[config.mk]
export PLATFORM = asap7
export DESIGN_NAME = sdram_wr_port
export DESIGN_NICKNAME = d
export VERILOG_FILES = /design/src/rtl/sdram_wr_port.sv
export SDC_FILE = /design/constraint.sdc
export NUM_CORES = 1
export LEC_CHECK = 0
export BUFFER_PORTS_ARGS = -buffer_cell BUFx2_ASAP7_75t_R
export CAP_MARGIN = 25
export CORE_UTILIZATION = 59
export CORNER = BC
export DETAILED_ROUTE_END_ITERATION = 8
export PLACE_DENSITY_LB_ADDON = 0.2
export SYNTH_ARGS = -nofsm -noshare
export SYNTH_HDL_FRONTEND = slang
export SYNTH_SLANG_ARGS = --single-unit
[constraint.sdc]
# times in ps, capacitances in fF
create_clock -name clk -period 390 [get_ports clk]
set_clock_uncertainty 5 [all_clocks]
set_input_delay 78 -clock clk [delete_from_list [all_inputs] [get_ports clk]]
set_output_delay 78 -clock clk [all_outputs]
set_load 2 [all_outputs]
[src/rtl/sdram_wr_port.sv]
// sdram_wr_port: responder for the drawing pipeline's framebuffer write request.
// One 4-pixel request is captured in IDLE and issued to the SDRAM controller as
// a single 4-beat write burst. The requester gets a one-cycle done pulse back.
// Error status and a completed-request counter are kept for the debug LEDs.

module sdram_wr_port #(
    parameter int unsigned TIMEOUT = 1023
) (
    input  logic        clk,
    input  logic        rst,

    input  logic        iSDRAM_Wr_Req,
    input  logic [23:0] iSDRAM_Wr_Addr,
    input  logic [15:0] iSDRAM_Wr_Data1,
    input  logic [15:0] iSDRAM_Wr_Data2,
    input  logic [15:0] iSDRAM_Wr_Data3,
    input  logic [15:0] iSDRAM_Wr_Data4,
    output logic        oSDRAM_Wr_Done,

    output logic        oCtl_Cmd_Valid,
    input  logic        iCtl_Cmd_Ready,
    output logic [23:0] oCtl_Addr,
    input  logic        iCtl_Data_Req,
    output logic [15:0] oCtl_Wr_Data,
    input  logic        iCtl_Done,

    output logic        oErr_Align,
    output logic        oErr_Timeout,
    output logic        oErr_Proto,
    output logic [15:0] oWr_Count
);

    // The timeout counter must be able to hold TIMEOUT itself.
    localparam int unsigned TW = (TIMEOUT < 2) ? 1 : $clog2(TIMEOUT + 1);

    // The counter value during the last BURST cycle before an abort.
    localparam logic [TW-1:0] TMO_LAST = TW'(TIMEOUT - 1);

    typedef enum logic [2:0] {
        S_IDLE,
        S_CMD,
        S_BURST,
        S_ACK,
        S_RELEASE
    } state_t;

    state_t         state;
    state_t         next_state;

    logic [15:0]    words [4];
    logic [2:0]     beat;
    logic [2:0]     beat_after;
    logic [TW-1:0]  tmo_cnt;
    logic [1:0]     beat_idx;

    logic           accept;
    logic           cmd_taken;
    logic           timed_out;
    logic           proto_fault;

    // Next-state decode plus single-cycle event strobes for the datapath.
    always_comb begin
        next_state  = state;
        accept      = 1'b0;
        cmd_taken   = 1'b0;
        timed_out   = 1'b0;
        proto_fault = 1'b0;
        beat_after  = beat;

        case (state)
            S_IDLE: begin
                if (iSDRAM_Wr_Req) begin
                    accept     = 1'b1;
                    next_state = S_CMD;
                end
            end

            S_CMD: begin
                if (iCtl_Cmd_Ready) begin
                    cmd_taken  = 1'b1;
                    next_state = S_BURST;
                end
            end

            S_BURST: begin
                if (iCtl_Data_Req && (beat < 3'd4)) begin
                    beat_after = beat + 3'd1;
                end
                if (iCtl_Done) begin
                    // A same-cycle data request still counts toward the 4 beats.
                    proto_fault = (beat_after < 3'd4);
                    next_state  = S_ACK;
                end else if (tmo_cnt == TMO_LAST) begin
                    timed_out  = 1'b1;
                    next_state = S_ACK;
                end
            end

            S_ACK: begin
                next_state = S_RELEASE;
            end

            S_RELEASE: begin
                // A request still held high must not start a second write.
                if (!iSDRAM_Wr_Req) begin
                    next_state = S_IDLE;
                end
            end

            default: begin
                next_state = S_IDLE;
            end
        endcase
    end

    // State register.
    always_ff @(posedge clk) begin
        if (rst) begin
            state <= S_IDLE;
        end else begin
            state <= next_state;
        end
    end

    // Capture the request address (aligned to a 4-word burst) and the four data words.
    always_ff @(posedge clk) begin
        if (rst) begin
            oCtl_Addr <= '0;
            for (int i = 0; i < 4; i++) begin
                words[i] <= '0;
            end
        end else if (accept) begin
            oCtl_Addr <= {iSDRAM_Wr_Addr[23:2], 2'b00};
            words[0]  <= iSDRAM_Wr_Data1;
            words[1]  <= iSDRAM_Wr_Data2;
            words[2]  <= iSDRAM_Wr_Data3;
            words[3]  <= iSDRAM_Wr_Data4;
        end
    end

    // Beat index and abort timer, both restarted when the controller takes the command.
    always_ff @(posedge clk) begin
        if (rst) begin
            beat    <= '0;
            tmo_cnt <= '0;
        end else if (cmd_taken) begin
            beat    <= '0;
            tmo_cnt <= '0;
        end else if (state == S_BURST) begin
            beat    <= beat_after;
            tmo_cnt <= tmo_cnt + TW'(1);
        end
    end

    // Registered handshake outputs derived from the state being entered.
    always_ff @(posedge clk) begin
        if (rst) begin
            oCtl_Cmd_Valid <= 1'b0;
            oSDRAM_Wr_Done <= 1'b0;
        end else begin
            oCtl_Cmd_Valid <= (next_state == S_CMD);
            oSDRAM_Wr_Done <= (next_state == S_ACK);
        end
    end

    // Sticky error flags, cleared only by reset.
    always_ff @(posedge clk) begin
        if (rst) begin
            oErr_Align   <= 1'b0;
            oErr_Timeout <= 1'b0;
            oErr_Proto   <= 1'b0;
        end else begin
            if (accept && (iSDRAM_Wr_Addr[1:0] != 2'b00)) begin
                oErr_Align <= 1'b1;
            end
            if (timed_out) begin
                oErr_Timeout <= 1'b1;
            end
            if (proto_fault) begin
                oErr_Proto <= 1'b1;
            end
        end
    end

    // Completed-request counter; aborted bursts count too, and it wraps naturally.
    always_ff @(posedge clk) begin
        if (rst) begin
            oWr_Count <= '0;
        end else if (next_state == S_ACK) begin
            oWr_Count <= oWr_Count + 16'd1;
        end
    end

    // Past the fourth beat the last word is held on the bus.
    always_comb begin
        beat_idx = (beat >= 3'd4) ? 2'd3 : beat[1:0];
    end

    assign oCtl_Wr_Data = words[beat_idx];

endmodule

==> results of run 1 <==
## registers in the layout, summed over array words and instances (netlist names)
| register | flops |
|---|---|
| tmo_cnt | 10 |
| oSDRAM_Wr_Done | 1 |
| words | 64 |
| oErr_Proto | 1 |
| oErr_Align | 1 |
| oCtl_Addr | 22 |
| oCtl_Cmd_Valid | 1 |
| beat | 3 |
| state | 3 |
| oWr_Count | 16 |
| oErr_Timeout | 1 |
## cells by family after synthesis
family                 count (synthesis)  synth area share [%]
AO/OA/AOI/OAI                        179                 24.92
XOR/XNOR                               6                 1.187
buffers and inverters                118                 8.216
flip-flops                           123                 44.23
other                                  1               0.05394
AND/OR/NAND/NOR                      194                 21.40
## layout make-up
cell class / count / area, um2
Clock inverter: 1 / 0.07290
Inverter: 67 / 2.945
Tap cell: 86 / 2.508
Timing Repair Buffer: 160 / 11.84
Fill cell: 690 / 37.67
Tie cell: 2 / 0.08748
Multi-Input combinational cell: 379 / 38.56
Sequential cell: 123 / 35.87
Clock buffer: 29 / 5.861
## worst max path at each step
stage / start / to / slack, ps / cells past startpoint
4_1_cts: beat[0] / oCtl_Wr_Data[1] / 43 / 5
2_1_floorplan: beat[0] / oCtl_Wr_Data[10] / 158 / 5
5_1_grt: beat[0] / oCtl_Wr_Data[13] / 32 / 5
3_5_place_dp: beat[0] / oCtl_Wr_Data[1] / 108 / 5
6_report: beat[0] / oCtl_Wr_Data[1] / 41 / 5
3_3_place_gp: beat[0] / oCtl_Wr_Data[14] / 109 / 5
## metal layers
metal | vias up | GRT usage, % | share of wire, % | routed length, um
M7 | - | 0 | 0 | 0
M6 | 0 | 0 | 0 | 0
M5 | 0 | 5.127 | 5.4 | 92
M4 | 94 | 3.663 | 10 | 170
M3 | 394 | 21.80 | 48 | 806
M2 | 3138 | 24.02 | 37 | 620
M1 | 2385 | - | - | -
## power by group
group	leakage (nW)	total [mW]	internal, mW	switching, mW
clock network	5.62	0.608	0.418	0.190
logic	36.8	0.247	0.138	0.109
registers	19.9	0.559	0.533	0.0259
## metrics by stage
step                utilization (%)  instance area (um2)
finish                        72.18                97.74
global route                  72.18                97.74
CTS                           72.18                97.74
detailed placement            67.80                91.81
global placement              67.80                91.81
floorplan                         -                81.14
## Yosys cell counts, drive strengths merged (11+ instances only)
| master | count |
|---|---|
| OR2 | 43 |
| OAI21 | 15 |
| AO21 | 21 |
| NAND2 | 70 |
| BUF | 51 |
| AOI21 | 20 |
| AND3 | 30 |
| OA211 | 109 |
| OA21 | 11 |
| OR3 | 18 |
| INV | 67 |
| DFFHQN | 123 |
## worst max-delay path, delay by kind of cell, from the launching register on
family,cells,cell delay (ps)
simple gates,1,78
buf+inv,2,48
flops,1,38
compound gates,2,33
## cells in the final DEF (no fill, tap or decap)
cell type,instances
BUFx3,7
AO22x1,1
AOI211x1,1
AND4x1,6
AOI22x1,1
AND5x1,1
BUFx10,16
OR4x1,6
BUFx6f,1
BUFx4f,3
BUFx12,7
AND2x2,9
DFFHQNx1,123
NOR2x1,7
INVx3,1
INVx2,1
INVx1,66
OR2x2,43
OA21x2,11
BUFx4,1
AND3x2,1
OR5x1,3
OR3x4,1
NOR3x1,1
NAND2x1,70
TIELOx1,2
OAI21x1,15
OR3x1,17
OA211x2,109
BUFx2,153
AOI21x1,20
XNOR2x2,3
AO21x1,21
BUFx24,1
AND3x1,29
XOR2x2,3
==> flow_summary_export.csv, run 1 <==
group,metric,value,unit
run_status,status,"finished clean",
logic_synthesis,synth-main-ff-cell,"DFFHQNx1",
logic_synthesis,ys_ff_latch,123,
clock_tree,cts_made_buffers,17,
critical_path,crit-reg2reg-launch,"state[1]",
routing,drt_pass1_iterations,4,
routing,avgRoutedWirePerCell,1.995,um
sta,finalSetupViolCount,0,
global_route,grt_pass1_vias,5803,
clock_tree,clk_pin_slew_worst_paths,11,ps
logic_synthesis,synth_cells,621,
clock_tree,htree_levels,4,
sta,hold_slack,28.52,ps
global_route,grtUsageTotal,11.13,%
power,ir_worst_vdd,6.616,mV
final_layout,diodes,0,
routing,vias_per_cell,7.097,
clock_tree,cts_sinks,123,
clock_tree,post-cts-setup-buffer-count,0,
clock_tree,clock-root-buffer,"BUFx4",
sta,rsz0062_at_grt,"no",
final_layout,fin_nets,844,
final_layout,instances_no_fill,847,
worst_hold_path,hold_depth,2,
critical_path,crit_arrival,266,ps
power,total_power,1.414,mW
sta,fmax,2864,MHz
floorplan,start_util,59.88,%
critical_path,worst-setup-path-type,"reg2out",
sta,fin_crit_sh,89.54,%
sta,drv_slew,0,
routing,ant_nets,0,
floorplan,die_y,13.72,um
global_route,grt_first_pass_wirelength,2717,um
clock_tree,cts.repair.resized,0,
critical_path,critPathCaptureType,"primary output",
routing,first_iter_violations,177,
sta,hold_viol,0,
final_layout,synthToLayoutAreaGrowth,20.53,%
routing,drc_errors,0,
clock_tree,insertion_delay,61,ps
critical_path,crit_chain,"BUFx3 -> NAND2x1 -> AOI21x1 -> AO21x1 -> BUFx2",
routing,routed-via-count,6011,
global_route,grt-ovfl-total,0,
logic_synthesis,ys_types,27,
floorplan,coreArea,135.4,um2
routing,wl,1690,um
sta,slew_headroom,49.05,%
clock_tree,cts_buffer_depth,2,
placement,gp_congestion,0.5571,
job,drv_cap,0,
critical_path,rr_worst_depth,5,
logic_synthesis,synth_top_area_share,44.23,%
critical_path,required,307,ps
critical_path,rrSetupSlack,124,ps
final_layout,drive_gt1_share,48.75,%
worst_hold_path,hold_path.class,"in2reg",
critical_path,crit_fanout,33,
placement,post-place-cells,817,
critical_path,slowest_delay,78,ps
logic_synthesis,syn_area,81.09,um2
floorplan,die-area,188.3,um2
sta,setup_ws,40.78,ps
floorplan,ios,155,
critical_path,r2r_end,"words[0][6]",
logic_synthesis,ys_top_cells_by_area,"DFFHQNx1 44%, OA211x2 16%, NAND2x1 7.6%, OR2x2 4.6%, BUFx2 4.5%",
worst_hold_path,hold_end,"oWr_Count[8]",
global_route,grt_max_degree,69,
critical_path,critPathSlowestCell,"NAND2x1",
sta,fin_crit,349.2,ps
logic_synthesis,yosysSeqAreaShare,44.23,%
power,power.leakage,62.34,nW
worst_hold_path,min-delay-start,"rst",
logic_synthesis,yosys_warnings,1,
logic_synthesis,avgSynthCellArea,0.1306,um2
sta,worst_slew_pin_slew,163.0,ps
placement,dpl.hpwl,1237,um
sta,setup_tns,0,ps
floorplan,rows,43,
power,p_per_area,14470,nW/um2
floorplan,die_x,13.72,um
placement,numPortBuffers,152,
placement,dp_slack,108.0,ps
clock_tree,cts_hold_buf,0,
logic_synthesis,synth_top_area_cell,"DFFHQNx1",
logic_synthesis,async_reset_ff_share,0,%
clock_tree,cts_tree,"built",
critical_path,critPathLaunchType,"flip-flop",
No activity file was read; power rests on OpenSTA's default activity.
==> run 2, diff against run 1 <==
--- a/config.mk
+++ b/config.mk
@@ -12,4 +12,5 @@
 export DETAILED_ROUTE_END_ITERATION = 8
 export PLACE_DENSITY_LB_ADDON = 0.2
+export RECOVER_POWER = 25
 export SYNTH_ARGS = -nofsm -noshare
 export SYNTH_HDL_FRONTEND = slang
==> constraint.sdc (replaced) <==
# times in ps, capacitances in fF
create_clock -name clk -period 390 [get_ports clk]
set_clock_uncertainty 5 [all_clocks]
set_input_delay 19.5 -clock clk [delete_from_list [all_inputs] [get_ports clk]]
set_output_delay 19.5 -clock clk [all_outputs]
set_load 2 [all_outputs]
==> flow_summary_export.csv, run 2 (synthesis results as in run 1) <==
group,metric,value,unit
critical_path,slowest_delay,74,ps
final_layout,instances_no_fill,1121,
critical_path,crit_fanout,38,
final_layout,n_fill_cell,478,
sta,finalSetupViolCount,0,
sta,fin_crit,302.3,ps
power,ir_worst_vdd,5.069,mV
sta,fin_crit_sh,77.51,%
placement,gp_congestion,0.5538,
critical_path,required,366,ps
worst_hold_path,hold_path.class,"in2reg",
sta,rsz0062_at_grt,"no",
clock_tree,clk_pin_slew_worst_paths,12,ps
sta,worst_slew_pin_slew,210.8,ps
clock_tree,cts_tree,"built",
critical_path,path_buf_inv,2,
final_layout,layout_common_cells,"431 x BUFx2, 123 x DFFHQNx1, 109 x OA211x2",
global_route,m4_usage,3.559,%
floorplan,die-area,188.3,um2
final_layout,fin_nets,1116,
global_route,grt_pass1_vias,6648,
sta,hold_slack,4.790,ps
final_layout,synthToLayoutAreaGrowth,44.55,%
job,drv_cap,0,
power,p_per_area,12430,nW/um2
sta,setup_tns,0,ps
routing,wl,2147,um
routing,vias_per_cell,6.757,
global_route,grt_max_degree,106,
clock_tree,clock-root-buffer,"BUFx4",
floorplan,start_util,59.88,%
placement,post-place-cells,813,
critical_path,crit_arrival,278,ps
global_route,use_m2,25.26,%
routing,routed-via-count,7575,
critical_path,worst-setup-path-type,"reg2out",
sta,fmax,3308,MHz
final_layout,largest_reg_flops,64,
critical_path,critPathCaptureType,"primary output",
placement,numPortBuffers,152,
placement,place_area,91.46,um2
final_layout,drive_gt1_share,62.32,%
final_layout,design_area,117.2,um2
sta,hold_viol,0,
final_layout,final_common_cell,"BUFx2",
clock_tree,insertion_delay,60,ps
floorplan,coreArea,135.4,um2
critical_path,path_delay_family,"flip-flops",
floorplan,ios,155,
floorplan,die_x,13.72,um
routing,ant_nets,0,
global_route,busiest_layer,"M3",
critical_path,rrSetupSlack,118,ps
global_route,grt-ovfl-total,0,
routing,drc_errors,0,
global_route,use_m3,26.24,%
final_layout,diodes,0,
run_status,status,"finished clean",
critical_path,critPathLaunchType,"flip-flop",
sta,slew_headroom,34.12,%
global_route,grtUsageTotal,12.44,%
critical_path,critPathSlowestCell,"DFFHQNx1",
power,total_power,1.457,mW
clock_tree,cts_buffer_depth,2,
clock_tree,cts_sinks,123,
routing,avgRoutedWirePerCell,1.915,um
sta,drv_slew,0,
floorplan,rows,43,
power,power.leakage,74.08,nW
clock_tree,cts_made_buffers,17,
global_route,grt_first_pass_wirelength,3077,um
critical_path,crit_chain,"BUFx3 -> NAND2x1 -> OA211x2 -> AO21x1 -> BUFx2",
final_layout,largest-register,"words",
routing,first_iter_violations,223,
floorplan,die_y,13.72,um
placement,dpl.hpwl,1166,um
final_layout,reg.largest.list,"words x64, oCtl_Addr x22, oWr_Count x16",
routing,drt_pass1_iterations,4,
clock_tree,htree_levels,4,
## run 2: cell types whose count changed in the layout (fill, tap and decap cells not counted)
cell,before,now
BUFx16f,0,1
BUFx12,7,5
INVx3,1,3
BUFx3,7,3
BUFx24,1,0
BUFx2,153,431
## run 2: layer usage
metal / part of all wire (%) / wire length, um / vias to the layer above
M1: - / - / 2931
M2: 33 / 711 / 3969
M3: 53 / 1131 / 558
M4: 9.1 / 196 / 117
M5: 5.0 / 107 / 0
M6: 0 / 0 / 0
M7: 0 / 0 / -
## run 2: metrics by stage
| stage | util (%) | setup WS [ps] |
|---|---|---|
| global placement | 67.54 | 139.5 |
| detailed placement | 67.54 | 133.6 |
| finish | 86.56 | 87.71 |
| floorplan | - | 175.4 |
| global route | 86.56 | 80.27 |
| CTS | 80.73 | 93.64 |
## run 2: path summary, 6_finish.rpt
check | end | start | depth (start not counted)
setup / recovery | oCtl_Wr_Data[11] | beat[0] | 5
hold / removal | state[1] | iCtl_Cmd_Ready | 5
setup reg to reg | words[3][1] | state[1] | 6
hold reg to reg | oErr_Timeout | oErr_Timeout | 2
## run 2: area by class of cell
class / count / area (um2) / share of cell area, %
Timing Repair Buffer: 432 / 31.86 / 27.18
Clock inverter: 3 / 0.2187 / 0.1866
Inverter: 67 / 2.945 / 2.512
Sequential cell: 123 / 35.87 / 30.60
Multi-Input combinational cell: 379 / 38.56 / 32.90
Tap cell: 86 / 2.508 / 2.139
Clock buffer: 29 / 5.176 / 4.415
Tie cell: 2 / 0.08748 / 0.07463
## run 2: worst min-delay path, delay by kind of cell
family,cells,cell delay (ps)
AOI/OAI and AO/OA,1,12
and+or+nand+nor,2,25
buffers and inverters,2,25
## run 2: what timing repair did
item | CTS | global route
hold endpoints to repair | 101 | 39
hold buffers | 171 | 104
setup buffers | 0 | 0
resized for setup | 0 | 0
## run 2: where the power goes
part	total, mW	leakage [nW]	switching, mW	internal [mW]
Combinational	0.339	49.2	0.137	0.202
Sequential	0.559	19.9	0.0259	0.533
Clock	0.558	4.93	0.196	0.362
Total	1.46	74.1	0.359	1.10
